$ cat src/rtl/ibex_instr_aligner_pkg.sv
// Shared types and helpers for the instruction aligner and the ID-stage register.
package ibex_instr_aligner_pkg;

  localparam logic [1:0] OPCODE_UNCOMP = 2'b11;

  typedef enum logic [1:0] {
    ST_A,  // no hold, PC on lower halfword
    ST_B,  // no hold, PC on upper halfword
    ST_C   // lower half of a spanning instruction held
  } align_state_e;

  typedef struct packed {
    logic [31:0] instr;
    logic [31:0] addr;
    logic        compressed;
    logic        err;
    logic        err_plus2;
  } aligner_out_t;

  function automatic logic is_compressed(input logic [15:0] half);
    return half[1:0] != OPCODE_UNCOMP;
  endfunction

endpackage

$ cat src/rtl/ibex_instr_aligner.sv
// Realigns word-aligned fetch data into whole 16/32-bit instructions,
// carrying the PC and per-half error attribution across spanning fetches.
module ibex_instr_aligner
  import ibex_instr_aligner_pkg::*;
#(
  parameter bit          ResetAll = 1'b0,
  parameter logic [31:0] BootAddr = 32'h0000_0080
) (
  input  logic        clk_i,
  input  logic        rst_i,
  input  logic        branch_i,
  input  logic [31:0] addr_i,
  input  logic        in_valid_i,
  output logic        in_ready_o,
  input  logic [31:0] in_rdata_i,
  input  logic        in_err_i,
  output logic        out_valid_o,
  input  logic        out_ready_i,
  output logic [31:0] out_instr_o,
  output logic [31:0] out_addr_o,
  output logic        out_compressed_o,
  output logic        out_err_o,
  output logic        out_err_plus2_o,
  output logic        busy_o
);

  logic [31:0]  r_pc;
  logic         r_hold_valid;
  logic [15:0]  r_hold_instr;
  logic         r_hold_err;

  align_state_e w_state;
  aligner_out_t w_out;
  logic [15:0]  w_lo;
  logic [15:0]  w_hi;
  logic         w_valid;
  logic         w_consume;
  logic         w_capture;
  logic         w_inc4;
  logic         w_hs;
  logic         w_ready;

  assign w_lo = in_rdata_i[15:0];
  assign w_hi = in_rdata_i[31:16];

  always_comb begin
    if (r_hold_valid)    w_state = ST_C;
    else if (r_pc[1])    w_state = ST_B;
    else                 w_state = ST_A;
  end

  always_comb begin
    w_out            = '0;
    w_out.instr      = in_rdata_i;
    w_out.addr       = r_pc;
    w_valid          = 1'b0;
    w_consume        = 1'b0;
    w_capture        = 1'b0;
    w_inc4           = 1'b0;
    unique case (w_state)
      ST_A: begin
        w_valid = in_valid_i;
        if (in_err_i) begin
          w_out.err = 1'b1;
          w_consume = 1'b1;
          w_inc4    = 1'b1;
        end else if (is_compressed(w_lo)) begin
          w_out.instr      = {16'h0000, w_lo};
          w_out.compressed = 1'b1;
        end else begin
          w_consume = 1'b1;
          w_inc4    = 1'b1;
        end
      end
      ST_B: begin
        if (in_err_i) begin
          w_valid   = in_valid_i;
          w_out.err = 1'b1;
          w_consume = 1'b1;
        end else if (is_compressed(w_hi)) begin
          w_valid          = in_valid_i;
          w_out.instr      = {16'h0000, w_hi};
          w_out.compressed = 1'b1;
          w_consume        = 1'b1;
        end else begin
          w_capture = in_valid_i;
        end
      end
      default: begin
        w_valid         = in_valid_i;
        w_out.instr     = {w_lo, r_hold_instr};
        w_out.err       = r_hold_err | in_err_i;
        w_out.err_plus2 = in_err_i & ~r_hold_err;
        w_inc4          = 1'b1;
      end
    endcase
  end

  // A branch suppresses both handshakes; capture needs no downstream accept.
  assign w_hs    = w_valid & out_ready_i & ~branch_i;
  assign w_ready = ((w_consume & w_hs) | w_capture) & ~branch_i;

  always_ff @(posedge clk_i or posedge rst_i) begin
    if (rst_i) begin
      r_pc         <= BootAddr;
      r_hold_valid <= 1'b0;
      r_hold_err   <= 1'b0;
    end else if (branch_i) begin
      r_pc         <= {addr_i[31:1], 1'b0};
      r_hold_valid <= 1'b0;
      r_hold_err   <= 1'b0;
    end else if (w_hs) begin
      r_pc <= r_pc + (w_inc4 ? 32'd4 : 32'd2);
      if (w_state == ST_C) r_hold_valid <= 1'b0;
    end else if (w_capture) begin
      r_hold_valid <= 1'b1;
      r_hold_err   <= 1'b0;
    end
  end

  if (ResetAll) begin : g_hold_rst
    always_ff @(posedge clk_i or posedge rst_i) begin
      if (rst_i)                        r_hold_instr <= '0;
      else if (!branch_i && w_capture)  r_hold_instr <= w_hi;
    end
  end else begin : g_hold_norst
    always_ff @(posedge clk_i) begin
      if (!branch_i && w_capture) r_hold_instr <= w_hi;
    end
  end

  assign in_ready_o       = rst_i ? 1'b0 : w_ready;
  assign out_valid_o      = rst_i ? 1'b0 : (w_valid & ~branch_i);
  assign out_instr_o      = rst_i ? '0   : w_out.instr;
  assign out_addr_o       = rst_i ? BootAddr : w_out.addr;
  assign out_compressed_o = rst_i ? 1'b0 : w_out.compressed;
  assign out_err_o        = rst_i ? 1'b0 : w_out.err;
  assign out_err_plus2_o  = rst_i ? 1'b0 : w_out.err_plus2;
  assign busy_o           = rst_i ? 1'b0 : r_hold_valid;

endmodule
$ cat config.mk
export PLATFORM = ihp-sg13g2
export DESIGN_NAME = ibex_instr_aligner
export DESIGN_NICKNAME = d
export VERILOG_FILES = /design/src/rtl/ibex_instr_aligner_pkg.sv /design/src/rtl/ibex_instr_aligner.sv
export SDC_FILE = /design/constraint.sdc
export NUM_CORES = 1
export LEC_CHECK = 0
export BUFFER_PORTS_ARGS = -buffer_cell sg13g2_buf_4
export CELL_PAD_IN_SITES_DETAIL_PLACEMENT = 2
export CELL_PAD_IN_SITES_GLOBAL_PLACEMENT = 2
export CORE_MARGIN = 35
export CORE_UTILIZATION = 34
export CTS_CLUSTER_SIZE = 6
export DETAILED_ROUTE_END_ITERATION = 8
export GPL_ROUTABILITY_DRIVEN = 0
export GPL_TIMING_DRIVEN = 0
export PLACE_DENSITY_LB_ADDON = 0.1
export SYNTH_ARGS = -nofsm -noshare
export SYNTH_HDL_FRONTEND = slang
export SYNTH_SLANG_ARGS = --single-unit
$ cat constraint.sdc
create_clock -name clk_i -period 3.35 [get_ports clk_i]
set_input_delay 0.335 -clock clk_i [delete_from_list [all_inputs] [get_ports clk_i]]
set_output_delay 0.335 -clock clk_i [all_outputs]
set_load 0.01 [all_outputs]
==> results of run 1 <==
==> worst max-delay path, stage by stage, from the launching register on <==
cell and delay (ps):
dfrbpq_1 180, buf_8 80, nand2b_2 120, buf_8 100, nor3_2 110, buf_1 260
nand2_2 100, buf_8 90, buf_1 210, buf_16 140, buf_1 210, a21oi_1 120
buf_4 120
==> metal layers <==
metal / share of wire (%) / up-vias
Metal5: 0 / -
Metal3: 42 / 89
Metal2: 55 / 1992
Metal4: 3.0 / 0
Metal1: - / 2044
==> final cells by class <==
type / count / area, um2
repair buffers: 164 / 2160
flip-flops and latches: 48 / 2350
multi-input cells: 362 / 3650
plain buffers: 39 / 475
inverters: 22 / 120
fillers: 1272 / 9840
clock buffers: 9 / 212
tie cells: 17 / 123
==> cell usage in the layout (no fill, tap or decap), types with 23 or more instances in the layout <==
cell type / n
buf_1: 52
o21ai_1: 32
nor2_1: 25
buf_4: 141
and2_1: 24
nand3_1: 34
dfrbpq_1: 48
nor2b_1: 33
a22oi_1: 25
a21oi_1: 24
nand2_1: 55
mux2_1: 23
==> state kept, by name (all words and copies together) (netlist names) <==
register      count
r_hold_instr     16
r_pc             31
r_hold_valid      1
==> path summary, 6_finish.rpt <==
kind	start	endpoint	cells after the start
setup / recovery	r_hold_valid	in_ready_o	12
hold / removal	r_hold_instr[1]	r_hold_instr[1]	1
setup reg to reg	r_hold_valid	r_hold_instr[14]	11
hold reg to reg	r_hold_instr[1]	r_hold_instr[1]	1
max in group asynchronous	rst_i	r_pc[21]	4
min in group asynchronous	rst_i	r_pc[22]	3
==> metrics by stage <==
stage / hold WS [ps] / area, um2 / cells
after floorplan: 263 / 6720 / 488
after global placement: 277 / 8670 / 622
after detailed placement: 280 / 8890 / 652
after CTS: 289 / 9100 / 661
after global routing: 306 / 9100 / 661
final: 285 / 9100 / 661
==> cells by family (layout without fill, tap and decap cells) <==
| logic type | Yosys count | count (layout) | share of synthesized area [%] |
|---|---|---|---|
| xor gates and xnor gates | 4 | 4 | 0.878 |
| AOI/OAI and AO/OA | 99 | 99 | 15.3 |
| muxes | 23 | 23 | 6.31 |
| DFF | 48 | 48 | 35.6 |
| other | 2 | 17 | 0.220 |
| and+or+nand+nor | 236 | 236 | 32.7 |
| buffers and inverters | 61 | 234 | 9.00 |
==> where the power goes <==
| group | total (mW) | internal, mW | switching, mW |
|---|---|---|---|
| clock network | 0.361 | 0.198 | 0.162 |
| logic | 0.361 | 0.187 | 0.174 |
| registers | 0.905 | 0.865 | 0.0403 |
| total | 1.63 | 1.25 | 0.376 |
==> results.toml, run 1 <==
[critical_path]
reg2reg_setup_slack_ps = 1440
worstSetupPathType = "reg -> out"
cp-end-kind = "primary output"
crit_fanout = 8
required_ps = 3010
start_kind = "flop"
cp.arrival_ps = 2010

[logic_synthesis]
synth.distinct_cells = 38
yosys.area.top_type = "dfrbpq_1"
synth-main-ff-cell = "dfrbpq_1"
synth.top_cell.area_share_pct = 35.6
ys_warn_count = 1
seq_area_frac_synth_pct = 35.6
syn_inst = 473
avgSynthCellArea_um2 = 14.0
netlist_top_cells_area = "dfrbpq_1 (36%), mux2_1 (6.3%), nand2_1 (6.0%)"
synth.most_common_cell = "nand2_1"
synth_common_cells = "nand2_1 (55), dfrbpq_1 (48), nand3_1 (34)"
synth_area_um2 = 6610
ys_ff_latch = 48

[finish]
fin_util_pct = 48.0
antenna_cells = 0
area_delta_synth_final_pct = 37.6
nNetsFinal = 733
drive_gt1_share_pct = 26.5

[worst_hold_path]
min_path_type = "reg -> reg"

[clock_tree]
cts_resized = 0
clock_path_buffers = 2
clock_sinks = 48
clk_latency_ps = 180
root_buffer = "buf_8"
cts_tree = "done"
hold_buffers = 0
cts_made_buffers = 9
cts_max_level = 3
postCtsSetupRepairBufs = 0
cts.clk_slew.worst_paths_ps = 30

[pwr]
powerDensity_nw_per_um2 = 179
power_mw = 1.63
ir_drop_v = 0.00424
p_leak_nw = 661

[floorplanning]
ios = 140
chipWidth_um = 209
core_area_um2 = 18900
fp.dieH_um = 209
start_util_pct = 34.9
fp.dieArea_um2 = 43900
fp-row-count = 36
tap_cells = 0

[global_routing]
grt_pass1_vias = 4426
use_metal2_pct = 19.8
use_metal3_pct = 11.7
grt_pass1_wl_um = 37400
grtUsagemetal4_pct = 0.0681
grt_antenna_before_repair = 0
busiest_layer = "Metal2"
grt_max_degree = 9
overflow = 0
grt.total_usage_pct = 7.67

[place]
numPortBuffers = 134
dp_hpwl_um = 21800
dp_slack_ps = 1110

[detailed_routing]
ant_nets = 0
via_per_inst = 6.24
firstDrtPassIters = 4
wirelength_metal2_um = 14100
first_iter_violations = 257
wl_metal3_um = 10900
post_drt_wl_per_cell_um = 39.0
drc = 0
wirelength_um = 25800
num_vias = 4125
routed-wl-metal4_um = 772

[sta]
drv_fanout = 0
fin_worst_skew_ps = 3.03
worstMarginPinSlew_ps = 344
fin_crit_sh_pct = 70.0
min_period_ps = 2340
hold_viol = 0
finalSetupTns_ps = 0
setup_viol_count_final = 0
timing.fmax_mhz = 427
max_slew_margin_pct = 86.3
setup_slack_ps = 1010
rsz0062_at_grt = "false"
final_max_slew_viol_count = 0

[outcome]
outcome = "finished, final reports clean"

[job]
cap_violations = 0
No activity file was read; power rests on OpenSTA's default activity.
==> run 2: changes to the inputs <==
--- a/config.mk
+++ b/config.mk
@@ -5,11 +5,12 @@
 export SDC_FILE = /design/constraint.sdc
 export NUM_CORES = 1
 export LEC_CHECK = 0
+export ABC_AREA = 1
 export BUFFER_PORTS_ARGS = -buffer_cell sg13g2_buf_4
 export CELL_PAD_IN_SITES_DETAIL_PLACEMENT = 2
 export CELL_PAD_IN_SITES_GLOBAL_PLACEMENT = 2
 export CORE_MARGIN = 35
-export CORE_UTILIZATION = 34
+export CORE_UTILIZATION = 30
 export CTS_CLUSTER_SIZE = 6
 export DETAILED_ROUTE_END_ITERATION = 8
 export GPL_ROUTABILITY_DRIVEN = 0
==> constraint.sdc (replaced) <==
create_clock -name clk_i -period 2.4 [get_ports clk_i]
set_input_delay 0.24 -clock clk_i [delete_from_list [all_inputs] [get_ports clk_i]]
set_output_delay 0.24 -clock clk_i [all_outputs]
set_load 0.01 [all_outputs]
==> run 2 against run 1 <==
Compared with the run above: the flow now finishes with violations (setup timing); combinational power increased by 48%; largest cell class unchanged; core utilization decreased by 3.2 points; cell area decreased by 1.8%.
==> results.toml, run 2 <==
[job]
cap_violations = 0

[floorplanning]
chipWidth_um = 213
tap_cells = 0
fp.dieH_um = 213
core_area_um2 = 19900
fp-row-count = 37
fp.dieArea_um2 = 45400
start_util_pct = 30.8
ios = 140

[detailed_routing]
wirelength_um = 25300
post_drt_wl_per_cell_um = 35.1
via_per_inst = 5.88
first_iter_violations = 199
wl_metal3_um = 10900
drc = 0
ant_nets = 0
wirelength_metal2_um = 13700
dr.max_layer_used = "Metal4"
firstDrtPassIters = 4
routed-wl-metal4_um = 673
num_vias = 4231

[logic_synthesis]
ys_ff_latch = 48
avgSynthCellArea_um2 = 12.5
synth-main-ff-cell = "dfrbpq_1"
synth.most_common_cell = "nand2_1"
yosys.area.top_type = "dfrbpq_1"
synth.distinct_cells = 27
netlist_top_cells_area = "dfrbpq_1 (38%), o21ai_1 (8.4%), nand2_1 (8.4%)"
seq_area_frac_synth_pct = 38.3
synth.top_cell.area_share_pct = 38.3
synth_area_um2 = 6140
synth_common_cells = "nand2_1 (71), inv_1 (69), nor2_1 (57), o21ai_1 (57), dfrbpq_1 (48)"
ys_warn_count = 1
syn_inst = 490

[global_routing]
grt.total_usage_pct = 7.06
grt_pass1_wl_um = 35100
grt_antenna_before_repair = 0
overflow = 0
grt_pass1_vias = 4455
grt_max_degree = 9

[clock_tree]
cts_tree = "done"
cts_made_buffers = 9
root_buffer = "buf_8"
hold_buffers = 0
cts_max_level = 3
clock_path_buffers = 2
clk_latency_ps = 180
clock_sinks = 48
cts.clk_slew.worst_paths_ps = 30

[finish]
area_delta_synth_final_pct = 45.6
final_cells = 720
antenna_cells = 0
layout_common_cells = "buf_4 (136), buf_1 (92), nand2_1 (70)"
reg_top3 = "r_pc: 31 flops, r_hold_instr: 16 flops, r_hold_valid: 1 flops"
fin_util_pct = 44.8
drive_gt1_share_pct = 23.3
largest_reg_flops = 31
layout_commonest_cell = "buf_4"
nNetsFinal = 792
stdcell_area_um2 = 8940
regMostFlops = "r_pc"

[place]
dp_hpwl_um = 20700
dp_slack_ps = -478
dp.cells = 671
placed_area_um2 = 8430
numPortBuffers = 135

[sta]
fin_crit_sh_pct = 105
worstMarginPinSlew_ps = 327
max_slew_margin_pct = 87.0
hold_viol = 0
min_period_ps = 2520
drv_fanout = 0
fin_hold_ws_ps = 256
timing.fmax_mhz = 397
fin_worst_skew_ps = 3.22
final_max_slew_viol_count = 0
setup_slack_ps = -119
finalSetupTns_ps = -119
setup_viol_count_final = 1

[outcome]
violations = "setup timing"
outcome = "finished with violations"

[pwr]
power_mw = 2.29
powerDensity_nw_per_um2 = 257
p_leak_nw = 720
ir_drop_v = 0.00669

[critical_path]
slowest_stage = "nand3_1"
worstSetupPathType = "reg -> out"
cp_num_buf_inv = 18
cp.arrival_ps = 2280
cp-end-kind = "primary output"
crit_family = "buffers and inverters"
path_common_cell = "buf_1"
required_ps = 2160
start_kind = "flop"
crit_path_cell_trace = "nor2_2, nand3_1, buf_1, buf_1, buf_1, buf_1, buf_1, buf_1, buf_1, buf_1, buf_1, buf_1, buf_1, buf_1, buf_1, buf_1, buf_1, buf_1, buf_1, a21oi_1, buf_4"
slowest_delay_ps = 200
crit_fanout = 4

[worst_hold_path]
min_path_type = "in -> reg"
[run 2: cell types whose count changed after synthesis, moves of 10 or more]
cell	change
nand3_1	+10
o21ai_1	+25
mux2_1	-14
inv_1	+47
nand2_1	+16
and2_1	-24
nor2b_1	-31
nor2_1	+32
[run 2: cell type report]
| cell class | instances | area, um2 |
|---|---|---|
| inverter | 70 | 385 |
| clock buffer | 9 | 212 |
| timing repair buffer | 208 | 2500 |
| fill | 1402 | 11000 |
| sequential | 48 | 2350 |
| multi-input combinational | 341 | 3160 |
| buffer | 27 | 203 |
| tie | 17 | 123 |
[run 2: worst register-to-register path: cells and delay by family (launching register included)]
family	cells	stage delay, ps
simple gates	4	630
compound gates	1	120
flops	1	190
buf+inv	9	1210
[run 2: cell families after synthesis]
logic type	count (synthesis)	share of synthesized area (%)
flops	48	38.3
xor+xnor	9	2.13
simple gates	211	28.7
buf+inv	99	10.1
other cells	2	0.237
compound gates	112	17.9
mux	9	2.66
[run 2: routing by layer]
metal	global-route usage (%)	vias up
Metal1	-	2100
Metal2	17.4	2034
Metal3	11.3	97
Metal4	0.153	0
Metal5	0	-
[run 2: path summary, 6_finish.rpt]
| check | to | depth (start not counted) | slack, ps | startpoint |
|---|---|---|---|---|
| min in group asynchronous | r_pc[29] | 5 | 1080 | rst_i |
| worst min-delay path | r_pc[2] | 3 | 260 | addr_i[2] |
| worst min register to register | r_hold_instr[5] | 2 | 290 | r_hold_instr[5] |
| worst max-delay path | out_compressed_o | 21 | -120 | r_pc[1] |
| worst max register to register | r_pc[19] | 14 | 110 | r_hold_valid |
| max in group asynchronous | r_pc[1] | 6 | 1030 | rst_i |
[run 2: repair_timing]
action / 4_1_cts / 5_1_grt
resized for setup: 3 / 3
setup buffers: 7 / 35
pin swaps: 5 / 14
setup endpoints to repair: 20 / 19
[run 2: power breakdown]
part           switching (mW)  internal (mW)
Clock                   0.210          0.276
Sequential             0.0508           1.22
Combinational           0.285          0.248
Total                   0.546           1.75
==> run 3: changes to the inputs <==
==> constraint.sdc (replaced) <==
create_clock -name clk_i -period 2.4 [get_ports clk_i]
set_input_delay 0.72 -clock clk_i [delete_from_list [all_inputs] [get_ports clk_i]]
set_output_delay 0.72 -clock clk_i [all_outputs]
set_load 0.01 [all_outputs]
==> run 3 against run 2 <==
Compared with the run above: core utilization is 2.7 points higher; worst setup slack worse by 64 ps; the run still ends with setup timing unresolved; via count is 0.12% higher; total power is 1.7% higher.
==> results.toml, run 3 (synthesized netlist as in run 2, its figures left out) <==
[sta]
rsz0062_at_grt = "true"
min_period_ps = 2580
final_max_slew_viol_count = 0
setup_viol_count_final = 14
fin_worst_skew_ps = 4.03
finalSetupTns_ps = -1400
hold_viol = 0
setup_slack_ps = -183
max_slew_margin_pct = 89.0
timing.fmax_mhz = 387
worstMarginPinSlew_ps = 277
fin_hold_ws_ps = 294
fin_crit_sh_pct = 108
drv_fanout = 0

[detailed_routing]
wirelength_metal2_um = 14100
wl_metal3_um = 11100
routed-wl-metal4_um = 788
drc = 0
wirelength_um = 26000
ant_nets = 0
post_drt_wl_per_cell_um = 35.4
first_iter_violations = 234
num_vias = 4236
firstDrtPassIters = 4
via_per_inst = 5.78

[finish]
reg_top3 = "r_pc: 31 flops, r_hold_instr: 16 flops, r_hold_valid: 1 flops"
layout_common_cells = "buf_4 (144), buf_1 (75), nand2_1 (64)"
regMostFlops = "r_pc"
layout_commonest_cell = "buf_4"
drive_gt1_share_pct = 30.2
area_delta_synth_final_pct = 54.3
nNetsFinal = 805
n_fill_cell = 1364
antenna_cells = 0
largest_reg_flops = 31
final_cells = 733
multi_input_area_um2 = 3230
area.sequential_um2 = 2350

[critical_path]
worstSetupPathType = "in -> reg"
path_common_cell = "nand2_2"
crit_fanout = 4
cp_num_buf_inv = 4
cp.arrival_ps = 2650
required_ps = 2470
crit_family = "simple AND/OR/NAND/NOR gates"
r2r-end = "r_pc[31]"
slowest_stage = "nand4_1"
crit_path_end = "r_pc[31]"
reg2reg_setup_slack_ps = 120
startpoint = "in_rdata_i[0]"
start_kind = "primary input"
crit_path_cell_trace = "buf_16, nand2_2, nand3_1, nand4_1, nor3_2, nand4_1, nor3_2, nand4_1, buf_2, nor3_2, buf_2, nand4_1, buf_4, nor3_2, nand2_2, nand2_2, nand3_1, nand2_2, nand2_2"
path_depth = 19
slowest_delay_ps = 190
reg2reg_depth = 19
cp-end-kind = "flop"
r2r_start = "r_hold_valid"

[pwr]
powerDensity_nw_per_um2 = 246
p_leak_nw = 705
power_mw = 2.33
ir_drop_v = 0.0106

[global_routing]
grt_pass1_vias = 4613
grt_pass1_wl_um = 37200
grt_antenna_before_repair = 0
overflow = 0
grt.total_usage_pct = 7.47
grt_max_degree = 9

[floorplanning]
fp.dieH_um = 213
ios = 140
start_util_pct = 30.8
chipWidth_um = 213
core_area_um2 = 19900
fp-row-count = 37
fp.dieArea_um2 = 45400
tap_cells = 0

[outcome]
violations = "setup timing"
outcome = "finished with violations"

[clock_tree]
hold_buffers = 0
cts_tree = "done"
clk_latency_ps = 180
cts_max_level = 3
root_buffer = "buf_8"
cts.clk_slew.worst_paths_ps = 30
clock_sinks = 48
cts_made_buffers = 9
clock_path_buffers = 2

[place]
dp_hpwl_um = 20500
dp_slack_ps = -991
dp.cells = 670
numPortBuffers = 135

[worst_hold_path]
hold_path_startpoint = "r_hold_instr[5]"
min_path_cells = 2
min_path_type = "reg -> reg"

[job]
cap_violations = 0
==> run 3: changes by cell type in the layout (fill, tap and decap cells not counted), moves of 5 or more <==
cell	change
buf_1	-17
buf_8	+11
buf_2	+9
buf_4	+8
inv_1	-7
nor2_1	-7
nor2_2	+7
nand2_1	-6
nand2_2	+6
inv_2	+5
==> run 3: cell type report <==
cell class	instances	area share, %
inverters	70	4.43
flip-flops and latches	48	24.8
plain buffers	26	2.36
tie cells	17	1.30
clock buffers	9	2.24
repair buffers	222	30.7
multi-input cells	341	34.1
==> run 3: report_power, final <==
group	internal [mW]	total, mW	switching [mW]
Clock	0.276	0.490	0.214
Sequential	1.22	1.28	0.0536
Combinational	0.273	0.565	0.293
==> run 3: through the flow <==
stage	instance area, um2	utilization [%]
finish	9470	47.5
CTS	9330	46.8
global route	9470	47.5
detailed placement	8430	42.3
floorplan	6250	-
global placement	8210	41.2
==> run 3: how the worst min path moves through the flow <==
stage | end | slack [ps]
after floorplan | r_hold_instr[0] | 260
after global placement | r_hold_instr[0] | 280
after detailed placement | r_hold_instr[0] | 280
after CTS | r_hold_instr[0] | 290
after global routing | r_hold_instr[0] | 310
final | r_hold_instr[5] | 290
==> run 3: worst reg2reg max path, delay by kind of cell (launching register included) <==
family / cells / stage delay, ps
buf+inv: 4 / 430
simple gates: 15 / 1570
flops: 1 / 190
==> run 3: timing repair <==
action / 4_1_cts / 5_1_grt
resized for setup: 62 / 31
pin swaps: 17 / 24
setup buffers: 65 / 21
setup endpoints to repair: 81 / 65
==> run 3: routing by layer <==
| metal | track usage, % | part of all wire [%] |
|---|---|---|
| Metal4 | 0.0956 | 3.0 |
| Metal2 | 19.5 | 54 |
| Metal5 | 0 | 0.096 |
| Metal3 | 11.2 | 43 |
